==> src/rtl/sin_pwm_dac.sv <==
// sin_pwm_dac: PWM output stage of the sine generator; each accepted sample sets the duty of one full PWM period.
// Define PWM_COMPL_EN to add the complementary pwm_n output with dead-time insertion.
module sin_pwm_dac #(
    parameter int DATA_W   = 8,
    parameter int PRESCALE = 1,
    parameter int DEAD     = 2
) (
    input  logic              clk,
    input  logic              res,
    input  logic              en,
    input  logic [DATA_W-1:0] sample_in,
    input  logic              sample_valid,
    output logic              sample_ack,
    output logic              pwm_out,
    output logic              pwm_n,
    output logic [7:0]        underrun_cnt
);

    localparam int                PS_W     = (PRESCALE > 1) ? $clog2(PRESCALE) : 1;
    localparam logic [PS_W-1:0]   PS_LAST  = PS_W'(PRESCALE - 1);
    localparam logic [DATA_W-1:0] CNT_LAST = '1;

    if (PRESCALE < 1 || DEAD > 32) begin : g_param_check
        $error("sin_pwm_dac: PRESCALE must be >= 1 and DEAD must be <= 32");
    end

    typedef enum logic {
        IDLE,
        RUN
    } state_t;

    state_t            state, state_d;
    logic [PS_W-1:0]   presc, presc_d;
    logic [DATA_W-1:0] pwm_cnt, pwm_cnt_d;
    logic [DATA_W-1:0] duty_q, duty_d;
    logic [7:0]        underrun_d;
    logic              ack_d;
    logic              pwm_d;
    logic              tick;
    logic              boundary;

    assign tick     = (presc == PS_LAST);
    assign boundary = tick && (pwm_cnt == CNT_LAST);

    // Duty is only ever reloaded on the last tick of a period, so a period never changes shape mid-way.
    always_comb begin
        state_d    = state;
        presc_d    = presc;
        pwm_cnt_d  = pwm_cnt;
        duty_d     = duty_q;
        underrun_d = underrun_cnt;
        ack_d      = 1'b0;
        pwm_d      = 1'b0;
        case (state)
            IDLE: begin
                presc_d   = '0;
                pwm_cnt_d = '0;
                if (en && sample_valid) begin
                    duty_d  = sample_in;
                    ack_d   = 1'b1;
                    state_d = RUN;
                end
            end
            RUN: begin
                if (!en) begin
                    state_d   = IDLE;
                    presc_d   = '0;
                    pwm_cnt_d = '0;
                end else begin
                    pwm_d   = (pwm_cnt < duty_q);
                    presc_d = tick ? '0 : presc + 1'b1;
                    if (tick) begin
                        pwm_cnt_d = pwm_cnt + 1'b1;
                    end
                    if (boundary) begin
                        if (sample_valid) begin
                            duty_d = sample_in;
                            ack_d  = 1'b1;
                        end else if (underrun_cnt != 8'hFF) begin
                            underrun_d = underrun_cnt + 8'd1;
                        end
                    end
                end
            end
            default: state_d = IDLE;
        endcase
    end

    always_ff @(posedge clk or negedge res) begin
        if (!res) begin
            state        <= IDLE;
            presc        <= '0;
            pwm_cnt      <= '0;
            duty_q       <= '0;
            underrun_cnt <= '0;
            sample_ack   <= 1'b0;
            pwm_out      <= 1'b0;
        end else begin
            state        <= state_d;
            presc        <= presc_d;
            pwm_cnt      <= pwm_cnt_d;
            duty_q       <= duty_d;
            underrun_cnt <= underrun_d;
            sample_ack   <= ack_d;
            pwm_out      <= pwm_d;
        end
    end

`ifdef PWM_COMPL_EN
    localparam int               POS_W     = DATA_W + PS_W + 1;
    localparam logic [POS_W-1:0] PRE_START = POS_W'((2 ** DATA_W) * PRESCALE - DEAD);
    localparam logic [4:0]       DEAD_LD   = (DEAD > 0) ? 5'(DEAD - 1) : 5'd0;

    logic [POS_W-1:0] pos;
    logic [4:0]       dead_cnt;
    logic             pre_rise;

    // pwm_out can only rise at a period start, so the pre-rise gap is taken from the clock position in the period.
    assign pos      = POS_W'(pwm_cnt) * POS_W'(PRESCALE) + POS_W'(presc);
    assign pre_rise = (duty_q != '0) && (pos >= PRE_START);

    always_ff @(posedge clk or negedge res) begin
        if (!res) begin
            dead_cnt <= '0;
            pwm_n    <= 1'b0;
        end else if (state != RUN || state_d != RUN) begin
            dead_cnt <= DEAD_LD;
            pwm_n    <= 1'b0;
        end else if (pwm_d != pwm_out) begin
            dead_cnt <= DEAD_LD;
            pwm_n    <= (DEAD == 0) && !pwm_d;
        end else if (pwm_d || pre_rise) begin
            pwm_n    <= 1'b0;
        end else if (dead_cnt != '0) begin
            dead_cnt <= dead_cnt - 1'b1;
            pwm_n    <= 1'b0;
        end else begin
            pwm_n    <= 1'b1;
        end
    end
`else
    assign pwm_n = 1'b0;
`endif

endmodule

==> config.mk <==
export PLATFORM = ihp-sg13g2
export DESIGN_NAME = sin_pwm_dac
export DESIGN_NICKNAME = d
export VERILOG_FILES = /design/src/rtl/sin_pwm_dac.sv
export SDC_FILE = /design/constraint.sdc
export NUM_CORES = 1
export LEC_CHECK = 0
export CORE_ASPECT_RATIO = 1.25
export CORE_MARGIN = 20
export CORE_UTILIZATION = 50
export CTS_CLUSTER_DIAMETER = 50
export CTS_CLUSTER_SIZE = 4
export DETAILED_ROUTE_END_ITERATION = 7
export DONT_BUFFER_PORTS = 1
export PLACE_DENSITY = 0.68
export SETUP_SLACK_MARGIN = 0.1
export SLEW_MARGIN = 20
export SYNTH_ARGS = -nofsm -noshare
export SYNTH_HDL_FRONTEND = slang
export SYNTH_SLANG_ARGS = --single-unit
==> constraint.sdc <==
create_clock -name clk -period 2.2 [get_ports clk]
set_input_delay 0.22 -clock clk [delete_from_list [all_inputs] [get_ports clk]]
set_output_delay 0.22 -clock clk [all_outputs]
set_load 0.02 [all_outputs]
==> ihp-sg13g2_excerpts/config.mk <==
# From ihp-sg13g2/config.mk (excerpt)
# The design's config.mk overrides what is set with ?=.
export DONT_USE_CELLS += \
sg13g2_lgcp_1 \
sg13g2_sighold \
sg13g2_slgcp_1 \
sg13g2_dfrbp_2
export IO_PLACER_V ?= Metal2
export IO_PLACER_H ?= Metal3
export CORE_MARGIN ?= 17.5
export PLACE_DENSITY ?= 0.65
export MIN_ROUTING_LAYER    ?= Metal2
export MAX_ROUTING_LAYER    ?= Metal5
==> ihp-sg13g2_excerpts/tech.lef <==
# From ihp-sg13g2/lef/sg13g2_tech.lef (excerpt)
LAYER Metal1
  TYPE ROUTING ;
  DIRECTION HORIZONTAL ;
  PITCH 0.42 ;
  WIDTH 0.16 ;
END Metal1
LAYER Metal2
  TYPE ROUTING ;
  DIRECTION VERTICAL ;
  PITCH 0.48 ;
  WIDTH 0.20 ;
END Metal2
LAYER Metal3
  TYPE ROUTING ;
  DIRECTION HORIZONTAL ;
  PITCH 0.42 ;
  WIDTH 0.20 ;
END Metal3
LAYER Metal4
  TYPE ROUTING ;
  DIRECTION VERTICAL ;
  PITCH 0.48 ;
  WIDTH 0.20 ;
END Metal4
LAYER Metal5
  TYPE ROUTING ;
  DIRECTION HORIZONTAL ;
  PITCH 0.42 ;
  WIDTH 0.20 ;
END Metal5
# From ihp-sg13g2/lef/sg13g2_stdcell.lef (excerpt)
SITE CoreSite
  CLASS CORE ;
  SIZE 0.48 BY 3.78 ;
END CoreSite
==> ihp-sg13g2_excerpts/setRC.tcl <==
# From ihp-sg13g2/setRC.tcl (excerpt)
# Resistance in kohm and capacitance in pF, per um of wire. Final timing uses extracted values instead.
set_layer_rc -layer Metal2 -resistance 2.53519E-03 -capacitance 1.69121E-04
set_layer_rc -layer Metal3 -resistance 1.54329E-03 -capacitance 1.82832E-04
set_layer_rc -layer Metal4 -resistance 6.31424E-04 -capacitance 1.66454E-04
set_layer_rc -layer Metal5 -resistance 6.84051E-04 -capacitance 8.57431E-05
set_wire_rc -signal -resistance 2.07259E-03 -capacitance 1.73072E-04
set_wire_rc -clock -resistance 2.48603E-03 -capacitance 1.44812E-04
==> ihp-sg13g2_excerpts/cells.lib <==
/* An excerpt, not the whole library; the values are those that the flow read. It holds, for a
   selection of cell families, the type with the most total area after synthesis of the first run.
   It also covers part of the worst setup path after layout of the first run. Some of that path's
   arcs have their delay table, with only the index points near the path's slews and loads. Where
   several tables fit an arc's edges, the slowest sets its delay; tables that set no delay on this
   path are left out. Other cells, attributes and tables are omitted. */
/* ihp-sg13g2/lib/sg13g2_stdcell_typ_1p20V_25C.lib */
library (sg13g2_stdcell_typ_1p20V_25C) {
  delay_model : table_lookup;
  capacitive_load_unit (1,pf);
  leakage_power_unit : "1pW";
  time_unit : "1ns";
  voltage_unit : "1V";
  nom_temperature : 25;
  nom_voltage : 1.2;
  operating_conditions (sg13g2_stdcell_typ_1p20V_25C) {
    process : 1;
    temperature : 25;
    voltage : 1.2;
  }
  lu_table_template (TIMING_DELAY_7x7ds1) {
    variable_1 : input_net_transition;
    variable_2 : total_output_net_capacitance;
  }
  cell (sg13g2_buf_1) {
    area : 7.2576;
    pin (X) {
      direction : "output";
      function : "A";
      timing () {
        related_pin : "A";
        timing_sense : positive_unate;
        timing_type : combinational;
        cell_fall (TIMING_DELAY_7x7ds1) {
          index_1 ("0.0186, 0.0966, 0.174");
          index_2 ("0.039, 0.0648, 0.108");
          values ( \
            "0.142774, 0.200168, 0.296146", \
            "0.177085, 0.234525, 0.330515", \
            "0.198522, 0.256115, 0.352066" \
          );
        }
      }
    }
    pin (A) {
      direction : "input";
      capacitance : 0.00226339;
    }
  }
  cell (sg13g2_dfrbpq_1) {
    area : 48.9888;
    cell_leakage_power : 510.516;
    pin (Q) {
      direction : "output";
      function : "IQ";
      timing () {
        related_pin : "CLK";
        timing_sense : non_unate;
        timing_type : rising_edge;
        cell_rise (TIMING_DELAY_7x7ds1) {
          index_1 ("0.0186, 0.0966");
          index_2 ("0.0234, 0.039");
          values ( \
            "0.221556, 0.264872", \
            "0.259702, 0.303134" \
          );
        }
      }
    }
    pin (CLK) {
      direction : "input";
      capacitance : 0.00276968;
    }
    pin (D) {
      direction : "input";
      capacitance : 0.00141962;
    }
    pin (RESET_B) {
      direction : "input";
      capacitance : 0.00508666;
    }
    ff (IQ,IQN) {
      clear : "RESET_B'";
      clocked_on : "CLK";
      next_state : "D";
    }
  }
  cell (sg13g2_mux2_1) {
    area : 18.144;
    cell_leakage_power : 246.339;
    pin (X) {
      direction : "output";
      function : "(!S*A0)+(S*A1)";
      timing () {
        related_pin : "S";
        timing_sense : negative_unate;
        timing_type : combinational;
        when : "(A0 * !A1)";
        cell_rise (TIMING_DELAY_7x7ds1) {
          index_1 ("0.0966, 0.174");
          index_2 ("0.001, 0.0234, 0.039");
          values ( \
            "0.148863, 0.218209, 0.261906", \
            "0.169573, 0.238893, 0.282511" \
          );
        }
      }
    }
    pin (A0) {
      direction : "input";
      capacitance : 0.00278055;
    }
    pin (A1) {
      direction : "input";
      capacitance : 0.00288461;
    }
    pin (S) {
      direction : "input";
      capacitance : 0.00505031;
    }
  }
  cell (sg13g2_nand3_1) {
    area : 9.072;
    pin (Y) {
      direction : "output";
      function : "!(A*B*C)";
      timing () {
        related_pin : "C";
        timing_sense : negative_unate;
        timing_type : combinational;
        cell_fall (TIMING_DELAY_7x7ds1) {
          index_1 ("0.0186, 0.0966, 0.174, 0.3294");
          index_2 ("0.001, 0.0234");
          values ( \
            "0.0571511, 0.192513", \
            "0.0828929, 0.223763", \
            "0.099889, 0.250183", \
            "0.123249, 0.295429" \
          );
        }
      }
    }
    pin (A) {
      direction : "input";
      capacitance : 0.00287977;
    }
    pin (B) {
      direction : "input";
      capacitance : 0.00300949;
    }
    pin (C) {
      direction : "input";
      capacitance : 0.00297917;
    }
  }
  cell (sg13g2_nand4_1) {
    area : 10.8864;
    pin (Y) {
      direction : "output";
      function : "!(A*B*C*D)";
      timing () {
        related_pin : "B";
        timing_sense : negative_unate;
        timing_type : combinational;
        cell_fall (TIMING_DELAY_7x7ds1) {
          index_1 ("0.0186, 0.0966, 0.174, 0.3294");
          index_2 ("0.001, 0.0234");
          values ( \
            "0.0712232, 0.249198", \
            "0.0971045, 0.281225", \
            "0.115536, 0.311595", \
            "0.142168, 0.366828" \
          );
        }
      }
    }
    pin (A) {
      direction : "input";
      capacitance : 0.00287103;
    }
    pin (B) {
      direction : "input";
      capacitance : 0.00301034;
    }
    pin (C) {
      direction : "input";
      capacitance : 0.00302907;
    }
    pin (D) {
      direction : "input";
      capacitance : 0.00299934;
    }
  }
  cell (sg13g2_o21ai_1) {
    area : 9.072;
    pin (Y) {
      direction : "output";
      function : "!((A1+A2)*B1)";
      timing () {
        related_pin : "A1";
        timing_sense : negative_unate;
        timing_type : combinational;
        cell_rise (TIMING_DELAY_7x7ds1) {
          index_1 ("0.174, 0.3294");
          index_2 ("0.001, 0.0234");
          values ( \
            "0.113884, 0.283765", \
            "0.14018, 0.334521" \
          );
        }
      }
    }
    pin (A1) {
      direction : "input";
      capacitance : 0.00337155;
    }
    pin (A2) {
      direction : "input";
      capacitance : 0.0033406;
    }
    pin (B1) {
      direction : "input";
      capacitance : 0.00320963;
    }
  }
  cell (sg13g2_xor2_1) {
    area : 14.5152;
    cell_leakage_power : 184.817;
    pin (X) {
      direction : "output";
      function : "(A^B)";
    }
    pin (A) {
      direction : "input";
      capacitance : 0.00574527;
    }
    pin (B) {
      direction : "input";
      capacitance : 0.00513561;
    }
  }
}
## Word-level counts from Yosys, hierarchy flattened

Index checks and enable logic that the tools add are counted.
W data, S select, Z words.

| storage, ports and cells | value |
|---|---|
| memories | 0 |
| RAM bits | 0 |
| output and inout port bits | 11 |
| register bits after elaboration | 28 |
| ROM bits | 0 |
| latch bits | 0 |

| operators by class | value |
|---|---|
| multiply operators | 0 |
| add/subtract/negate cells | 3 |
| reduce and logical (&&, ||, !) cells | 4 |
| div/mod/pow operators | 0 |
| eq/ne operators | 7 |
| bitwise logic cells | 3 |
| $lt $le $gt $ge | 1 |
| multiplexer cells | 20 |
| shift operators | 0 |

Operators with widths:

| kind | number |
|---|---|
| $mux W8 | 6 |
| $pmux W8 S2 | 2 |
| $add A8 B1 Y8 const B | 2 |
| $mux W1 | 9 |
| $eq A8 B8 Y1 const B | 1 |
| $lt A8 B8 Y1 | 1 |
| $ne A8 B8 Y1 const B | 1 |
| $ne A2 B2 Y1 const B | 3 |
| $pmux W1 S2 | 3 |
| $reduce_and A5 Y1 | 1 |
| $reduce_and A4 Y1 | 1 |
| $ne A3 B3 Y1 const B | 1 |
| $not A1 Y1 | 3 |
| $logic_and A1 B1 Y1 | 2 |
| $ne A2 B1 Y1 const B | 1 |
| $add A1 B1 Y1 const B | 1 |

## Longest topological paths before layout

Gate-level depths: netlist of the first run.

| logic depth | value |
|---|---|
| depth in word-level cells | 5 |
| mapped depth | 6 |
| mapped depth without buffers | 4 |

## Worst setup path before layout of the first run

No wires, ideal clock.

| timing path | value |
|---|---|
| path type | reg2reg |
| from | register pwm_cnt[2] |
| to | register duty_q[1] |
| period minus slack after synthesis | 0.978 ns |
| setup slack | 1.222 ns |
| arrival | 0.860 ns |
| library setup time | 0.118 ns |
| stages on the path, launching flop included | 6 |
| cell sequence | dfrbpq_1 > nand4_1 > o21ai_1 > nand3_1 > buf_4 > mux2_1 |

| on the way | value |
|---|---|
| longest elaborated chain between the ends | 4 |

RTL lines:

| item | RTL line | text |
|---|---|---|
| start: declaration | 34 | `logic [DATA_W-1:0] pwm_cnt, pwm_cnt_d;` |
| start signal: assignment | 101 | `pwm_cnt <= pwm_cnt_d;` |
| $eq A8 B8 Y1 | 43 | `assign boundary = tick && (pwm_cnt == CNT_LAST);` |
| $logic_and A1 B1 Y1 | 43 |  |
| $ne A2 B1 Y1 (no line) | - |  |
| $reduce_and A4 Y1 (no line) | - |  |
| end signal: assignment | 102 | `duty_q <= duty_d;` |
| end: declaration | 35 | `logic [DATA_W-1:0] duty_q, duty_d;` |

Every way passes these cells.
A chain may end at the register's enable or synchronous reset.

## Final worst setup path of the first run

| timing path | value |
|---|---|
| from | register pwm_cnt[1] |
| to | register duty_q[4] |

The elaborated chain is that of the path after synthesis.

## Cells and area after synthesis of the first run, for the excerpt's cell types

Instances and area:

| library cell | number | area of all instances (um2) |
|---|---|---|
| dfrbpq_1 | 27 | 1322.7 |
| mux2_1 | 13 | 235.9 |
| xor2_1 | 5 | 72.6 |
| nand3_1 | 7 | 63.5 |
| o21ai_1 | 7 | 63.5 |
| nand4_1 | 5 | 54.4 |
| buf_1 | 2 | 14.5 |
| other types (20) | 63 | 578.8 |
| all cells | 129 | 2405.9 |

## Cell delays on the worst setup path of the routed design of the first run

With extracted wires. A load is pins plus wire; the timer also models wire resistance, so a delay can differ from the table's value at that load.

| start of the path | value |
|---|---|
| path type | reg2reg |
| launch clock arrival | 0.1930 ns |

Arc by arc:

| library cell | pins | transitions | input wire delay (ns) | slew at the input (ns) | load capacitance (pF) | cell delay (ns) |
|---|---|---|---|---|---|---|
| dfrbpq_1 | CLK to Q | rise to rise | 0.0000 | 0.0474 | 0.0307 | 0.2558 |
| nand4_1 | B to Y | rise to fall | 0.0002 | 0.1300 | 0.0162 | 0.2334 |
| o21ai_1 | A1 to Y | fall to rise | 0.0002 | 0.2137 | 0.0033 | 0.1388 |
| nand3_1 | C to Y | rise to fall | 0.0000 | 0.0979 | 0.0092 | 0.1344 |
| buf_1 | A to X | fall to fall | 0.0001 | 0.0990 | 0.0490 | 0.1995 |
| mux2_1 | S to X | fall to rise | 0.0008 | 0.1564 | 0.0032 | 0.1716 |

| end of the path | value |
|---|---|
| arrival | 1.3279 ns |
| data required time | 2.2758 ns |
| setup slack | 0.9479 ns |

==> results.toml, run 1 <==
[setup_path]
required_ns = 2.28
cp-start-kind = "flip-flop"
cp-end-kind = "flip-flop"
worstPathMaxFanout = 8
critPathSlowestCell = "dfrbpq_1"
worstSetupPathType = "reg -> reg"
worstPathArrival_ns = 1.33
critical_path_buf_inv_count = 1
critical-path-top-delay-family = "simple AND/OR/NAND/NOR gates"
max_stage_delay_ns = 0.26
path_cells = "nand4_1, o21ai_1, nand3_1, buf_1, mux2_1"

[detailed_routing]
num_vias = 868
drt_iter0_drc = 88
drcViolationCount = 0
via_per_inst = 6.53
routed_wl_mm = 3.47
ant_nets = 0
firstDrtPassIters = 4
wl_per_cell_um = 26.1

[global_routing]
grtUsageTotal = 0.0424
grt_first_pass_wirelength_mm = 5.40
antenna_found_initial = 0
grt_pass1_vias = 846
grt_overflow = 0
grt_max_degree = 28

[layout]
layoutNonFillerInstCount = 133
drive_above_1_share = 0.0451
final_common_cell = "dfrbpq_1"
n_antenna_cell = 0
mostFrequentLayoutCells = "dfrbpq_1 (27), mux2_1 (13), inv_1 (10)"
syn_to_final_growth_pct = 1.66
fin_util = 0.554
fin_nets = 146

[die]
die_h_um = 118
num_io_pins = 23
fp.dieW_um = 102
core-area_um2 = 4410
rows = 19
design.die.area_um2 = 12000
taps = 0
start_util = 0.545

[clock_tree]
clock_latency_ns = 0.19
cts_hold_buf = 0
clk_pin_slew_ns = 0.05
cts_setup_buffers = 0
clk_path_buf_depth = 2
cts_root_buf = "buf_4"
htree_levels = 2
cts_resized = 0
clock-sinks = 27
tritoncts.num_buffers = 5
cts_tree = "built"

[synthesis]
synth_flop_cell = "dfrbpq_1"
ys_ff_latch = 27
ys_warn_count = 1
synth_area_per_cell_um2 = 18.7
syn_area_um2 = 2410
yosysSeqAreaShare = 0.550
postSynthCellCount = 129
synthDistinctLibCells = 27
syn-num-nets = 141

[placement]
dp_hpwl_mm = 2.67
place_congestion = 0.520
post-place-cells = 127
dp_slack_ns = 0.960
port_buffers = 0

[sta]
postLayoutSetupSlackWorst_ns = 0.948
setup_viol = 0
tns_ns = 0
rsz0062_at_grt = "false"
period_needed_ns = 1.25
relSlewSlack = 0.879
skew_ns = 0.00388
slew_viol_final = 0
fmax_mhz = 799
post-route-period-util = 0.569
hold_violations = 0
fanout_violations = 0
tightest_slew_ns = 0.303

[power]
power_density_nw_per_um2 = 384
p_leak_uw = 0.134
vdd_drop_max_uv = 2570

[hold_path]
holdCritPathClass = "in -> reg"

[status]
outcome = "complete, no violations"

[flow_run]
max_cap_viol_count = 0
==> area by class of cell <==
cell class | count | area [µm²]
repair buffers | 2 | 14.5
multi-input cells | 88 | 974
tie cells | 1 | 7.26
flip-flops and latches | 27 | 1320
clock inverters | 1 | 5.44
inverters | 9 | 49.0
fillers | 232 | 1970
clock buffers | 5 | 72.6
==> per-layer routing <==
| layer | global-route usage | wire [µm] |
|---|---|---|
| Metal2 | 0.105 | 1790 |
| Metal3 | 0.0687 | 1620 |
| Metal4 | 0 | 60 |
| Metal5 | 0 | 0 |
==> report_power, final <==
| part | internal (µW) | switching (µW) |
|---|---|---|
| Sequential | 700 | 15.9 |
| Combinational | 22.8 | 18.0 |
| Clock | 85.3 | 96.0 |
| Total | 808 | 130 |
==> kinds of logic (layout without fill, tap and decap cells) <==
family,after synthesis,after routing,synth area share
simple gates,49,49,0.185
flops,27,27,0.550
compound gates,19,19,0.0799
mux,13,13,0.0980
buf+inv,13,17,0.0422
xor+xnor,7,7,0.0422
other cells,1,1,0.00302
==> worst paths after layout <==
path | startpoint | end | slack [ns] | cells after the start
worst min register to register | duty_q[0] | duty_q[0] | 0.32 | 1
min in group asynchronous | res | duty_q[3] | 0.12 | 0
worst max-delay path | pwm_cnt[1] | duty_q[4] | 0.95 | 5
max in group asynchronous | res | duty_q[7] | 2.05 | 0
worst max register to register | pwm_cnt[1] | duty_q[4] | 0.95 | 5
worst min-delay path | en | state | 0.11 | 2
==> through the flow <==
| step | cell area (µm²) | hold slack (ns) | power, µW |
|---|---|---|---|
| after floorplan | 2410 | 0.299 | 756 |
| after global placement | 2370 | 0.308 | 764 |
| after detailed placement | 2370 | 0.310 | 766 |
| after CTS | 2450 | 0.105 | 943 |
| after global routing | 2450 | 0.100 | 967 |
| final | 2450 | 0.110 | 938 |
==> sequential cells by signal, indices dropped and copies added (netlist names) <==
signal / count
underrun_cnt: 8
pwm_cnt: 8
duty_q: 8
state: 1
sample_ack: 1
pwm_out: 1
==> worst reg2reg max path: cells and delay by family (launching register included) <==
family,cells,stage delay (ns)
compound gates,1,0.14
buf+inv,1,0.20
flops,1,0.26
simple gates,2,0.36
mux,1,0.17
==> synth_stat cells (all sizes together), types with 3 or more instances <==
library cell  number  area, µm²
a21oi              7       63.5
buf                4       52.6
dfrbpq            27       1320
inv                9       49.0
mux2              13        236
nand2              8       58.1
nand2b             7       63.5
nand3              7       63.5
nand4              5       54.4
nor2              10       76.2
nor3               3       27.2
o21ai              7       63.5
xor2               5       72.6
(Power assumes the default switching activity.)
==> run 2, diff against run 1 <==
==> constraint.sdc (replaced) <==
create_clock -name clk -period 1.24 [get_ports clk]
set_input_delay 0.124 -clock clk [delete_from_list [all_inputs] [get_ports clk]]
set_output_delay 0.124 -clock clk [all_outputs]
set_load 0.02 [all_outputs]
==> run 2 against run 1 <==
  * Total power up 78%
  * Sequential power grew 77%
  * Non-clock buffer count up 14
  * Register-to-register slack lost 0.77 ns
  * Die area unchanged
  * Design area up 4.7%
  * Wire length increased by 4.8%
  * Clock skew up 0.0014 ns
  * Highest routed layer unchanged
  * Utilization is 2.6 points higher
  * Critical path depth is the same
  * Fmax increased by 18%
  * Combinational power grew 88%
==> results.toml, run 2 (synthesized netlist as in run 1, its figures left out) <==
[detailed_routing]
via_per_inst = 6.32
drt_iter0_drc = 43
topRoutingLayerUsed = "Metal4"
wirelength_metal2_mm = 1.87
routed-wl-metal4_um = 110
firstDrtPassIters = 4
routed_wl_mm = 3.64
num_vias = 929
dr_wl_metal3_mm = 1.65
drcViolationCount = 0
ant_nets = 0
wl_per_cell_um = 24.7

[global_routing]
grt_overflow = 0
grtUsageTotal = 0.0444
antenna_found_initial = 0
grt_first_pass_wirelength_mm = 5.93
grt_pass1_vias = 946
grt_max_degree = 28

[layout]
syn_to_final_growth_pct = 6.41
regArea_um2 = 1330
fin_nets = 160
multi_input_area_um2 = 974
final_common_cell = "dfrbpq_1"
drive_above_1_share = 0.0680
fillers = 238
mostFrequentLayoutCells = "dfrbpq_1 (24), buf_1 (15), mux2_1 (13)"
n_antenna_cell = 0
top_regs = "duty_q x8, pwm_cnt x8, underrun_cnt x8"

[setup_path]
r2r-end = "underrun_cnt[2]"
cp-end-kind = "flip-flop"
cp-endpoint = "underrun_cnt[2]"
rrSetupSlack_ns = 0.18
required_ns = 1.31
worstPathMaxFanout = 8
rr_worst_depth = 5
worstPathArrival_ns = 1.13
worstSetupPathType = "reg -> reg"
crit_start = "pwm_cnt[7]"
r2r_start = "pwm_cnt[7]"
cp-start-kind = "flip-flop"

[die]
fp.dieW_um = 102
rows = 19
design.die.area_um2 = 12000
die_h_um = 118
num_io_pins = 23
taps = 0
core-area_um2 = 4410
start_util = 0.545

[clock_tree]
cts_hold_buf = 0
clock_latency_ns = 0.19
htree_levels = 2
cts_root_buf = "buf_4"
clock-sinks = 27
clk_pin_slew_ns = 0.05
tritoncts.num_buffers = 5
cts_tree = "built"
clk_path_buf_depth = 2

[hold_path]
holdCritPathClass = "in -> reg"
holdPathStages = 2

[placement]
dp_slack_ns = 0.144
place_congestion = 0.524
dp_hpwl_mm = 2.82
port_buffers = 0

[sta]
rsz0062_at_grt = "false"
skew_ns = 0.00523
post-route-period-util = 0.853
slew_viol_final = 0
setup_viol = 0
tns_ns = 0
relSlewSlack = 0.863
postLayoutSetupSlackWorst_ns = 0.182
tightest_slew_ns = 0.344
period_needed_ns = 1.06
fmax_mhz = 945
hold_violations = 0
fanout_violations = 0

[status]
outcome = "complete, no violations"

[power]
p_leak_uw = 0.126
power_density_nw_per_um2 = 652
vdd_drop_max_uv = 3140

[flow_run]
max_cap_viol_count = 0
## run 2: changes by cell type in the layout (fill, tap and decap cells not counted)
cell      before  now
buf_1          2   15
dfrbpq_1      27   24
dfrbpq_2       0    3
buf_4          5    6
## run 2: critical path, stage by stage (launching register included)
cell and delay, ns:
dfrbpq_1 0.23, nand4_1 0.16, buf_1 0.11, nor2_2 0.14, nand3_1 0.13, mux2_1 0.16
## run 2: repair_timing
item	CTS	global route
setup endpoints to repair	0	12
gates resized for setup	0	3
setup buffers	0	3
## run 2: metal layers
layer / track usage / vias up
Metal5: 0 / -
Metal4: 0 / 0
Metal3: 0.0693 / 18
Metal2: 0.114 / 408
Metal1: - / 503
## run 2: layout make-up
| cell class | count | share of cell area |
|---|---|---|
| clock buffers | 5 | 0.0283 |
| clock inverters | 1 | 0.00213 |
| inverters | 9 | 0.0191 |
| multi-input cells | 88 | 0.381 |
| flip-flops and latches | 27 | 0.519 |
| tie cells | 1 | 0.00283 |
| repair buffers | 16 | 0.0482 |
## run 2: stage by stage
stage | hold slack [ns] | instances | total power [µW] | util | area (µm²)
2_1_floorplan | 0.209 | 129 | 1340 | - | 2410
3_3_place_gp | 0.221 | 138 | 1360 | 0.556 | 2450
3_5_place_dp | 0.225 | 138 | 1360 | 0.556 | 2450
4_1_cts | 0.0217 | 144 | 1680 | 0.574 | 2530
5_1_grt | 0.0203 | 147 | 1710 | 0.580 | 2560
6_report | 0.0193 | 147 | 1670 | 0.580 | 2560
## run 2: how the worst min path moves through the flow
| stage | from | endpoint |
|---|---|---|
| finish | en | state |
| global route | res | underrun_cnt[6] |
| CTS | en | state |
| detailed placement | res | underrun_cnt[5] |
| global placement | en | state |
| floorplan | en | state |
## run 2: power breakdown
group          switching (µW)  total [µW]  internal [µW]
Sequential               25.6        1270           1240
Combinational            33.9        76.6           42.6
Clock                     172         323            151
Total                     231        1670           1440
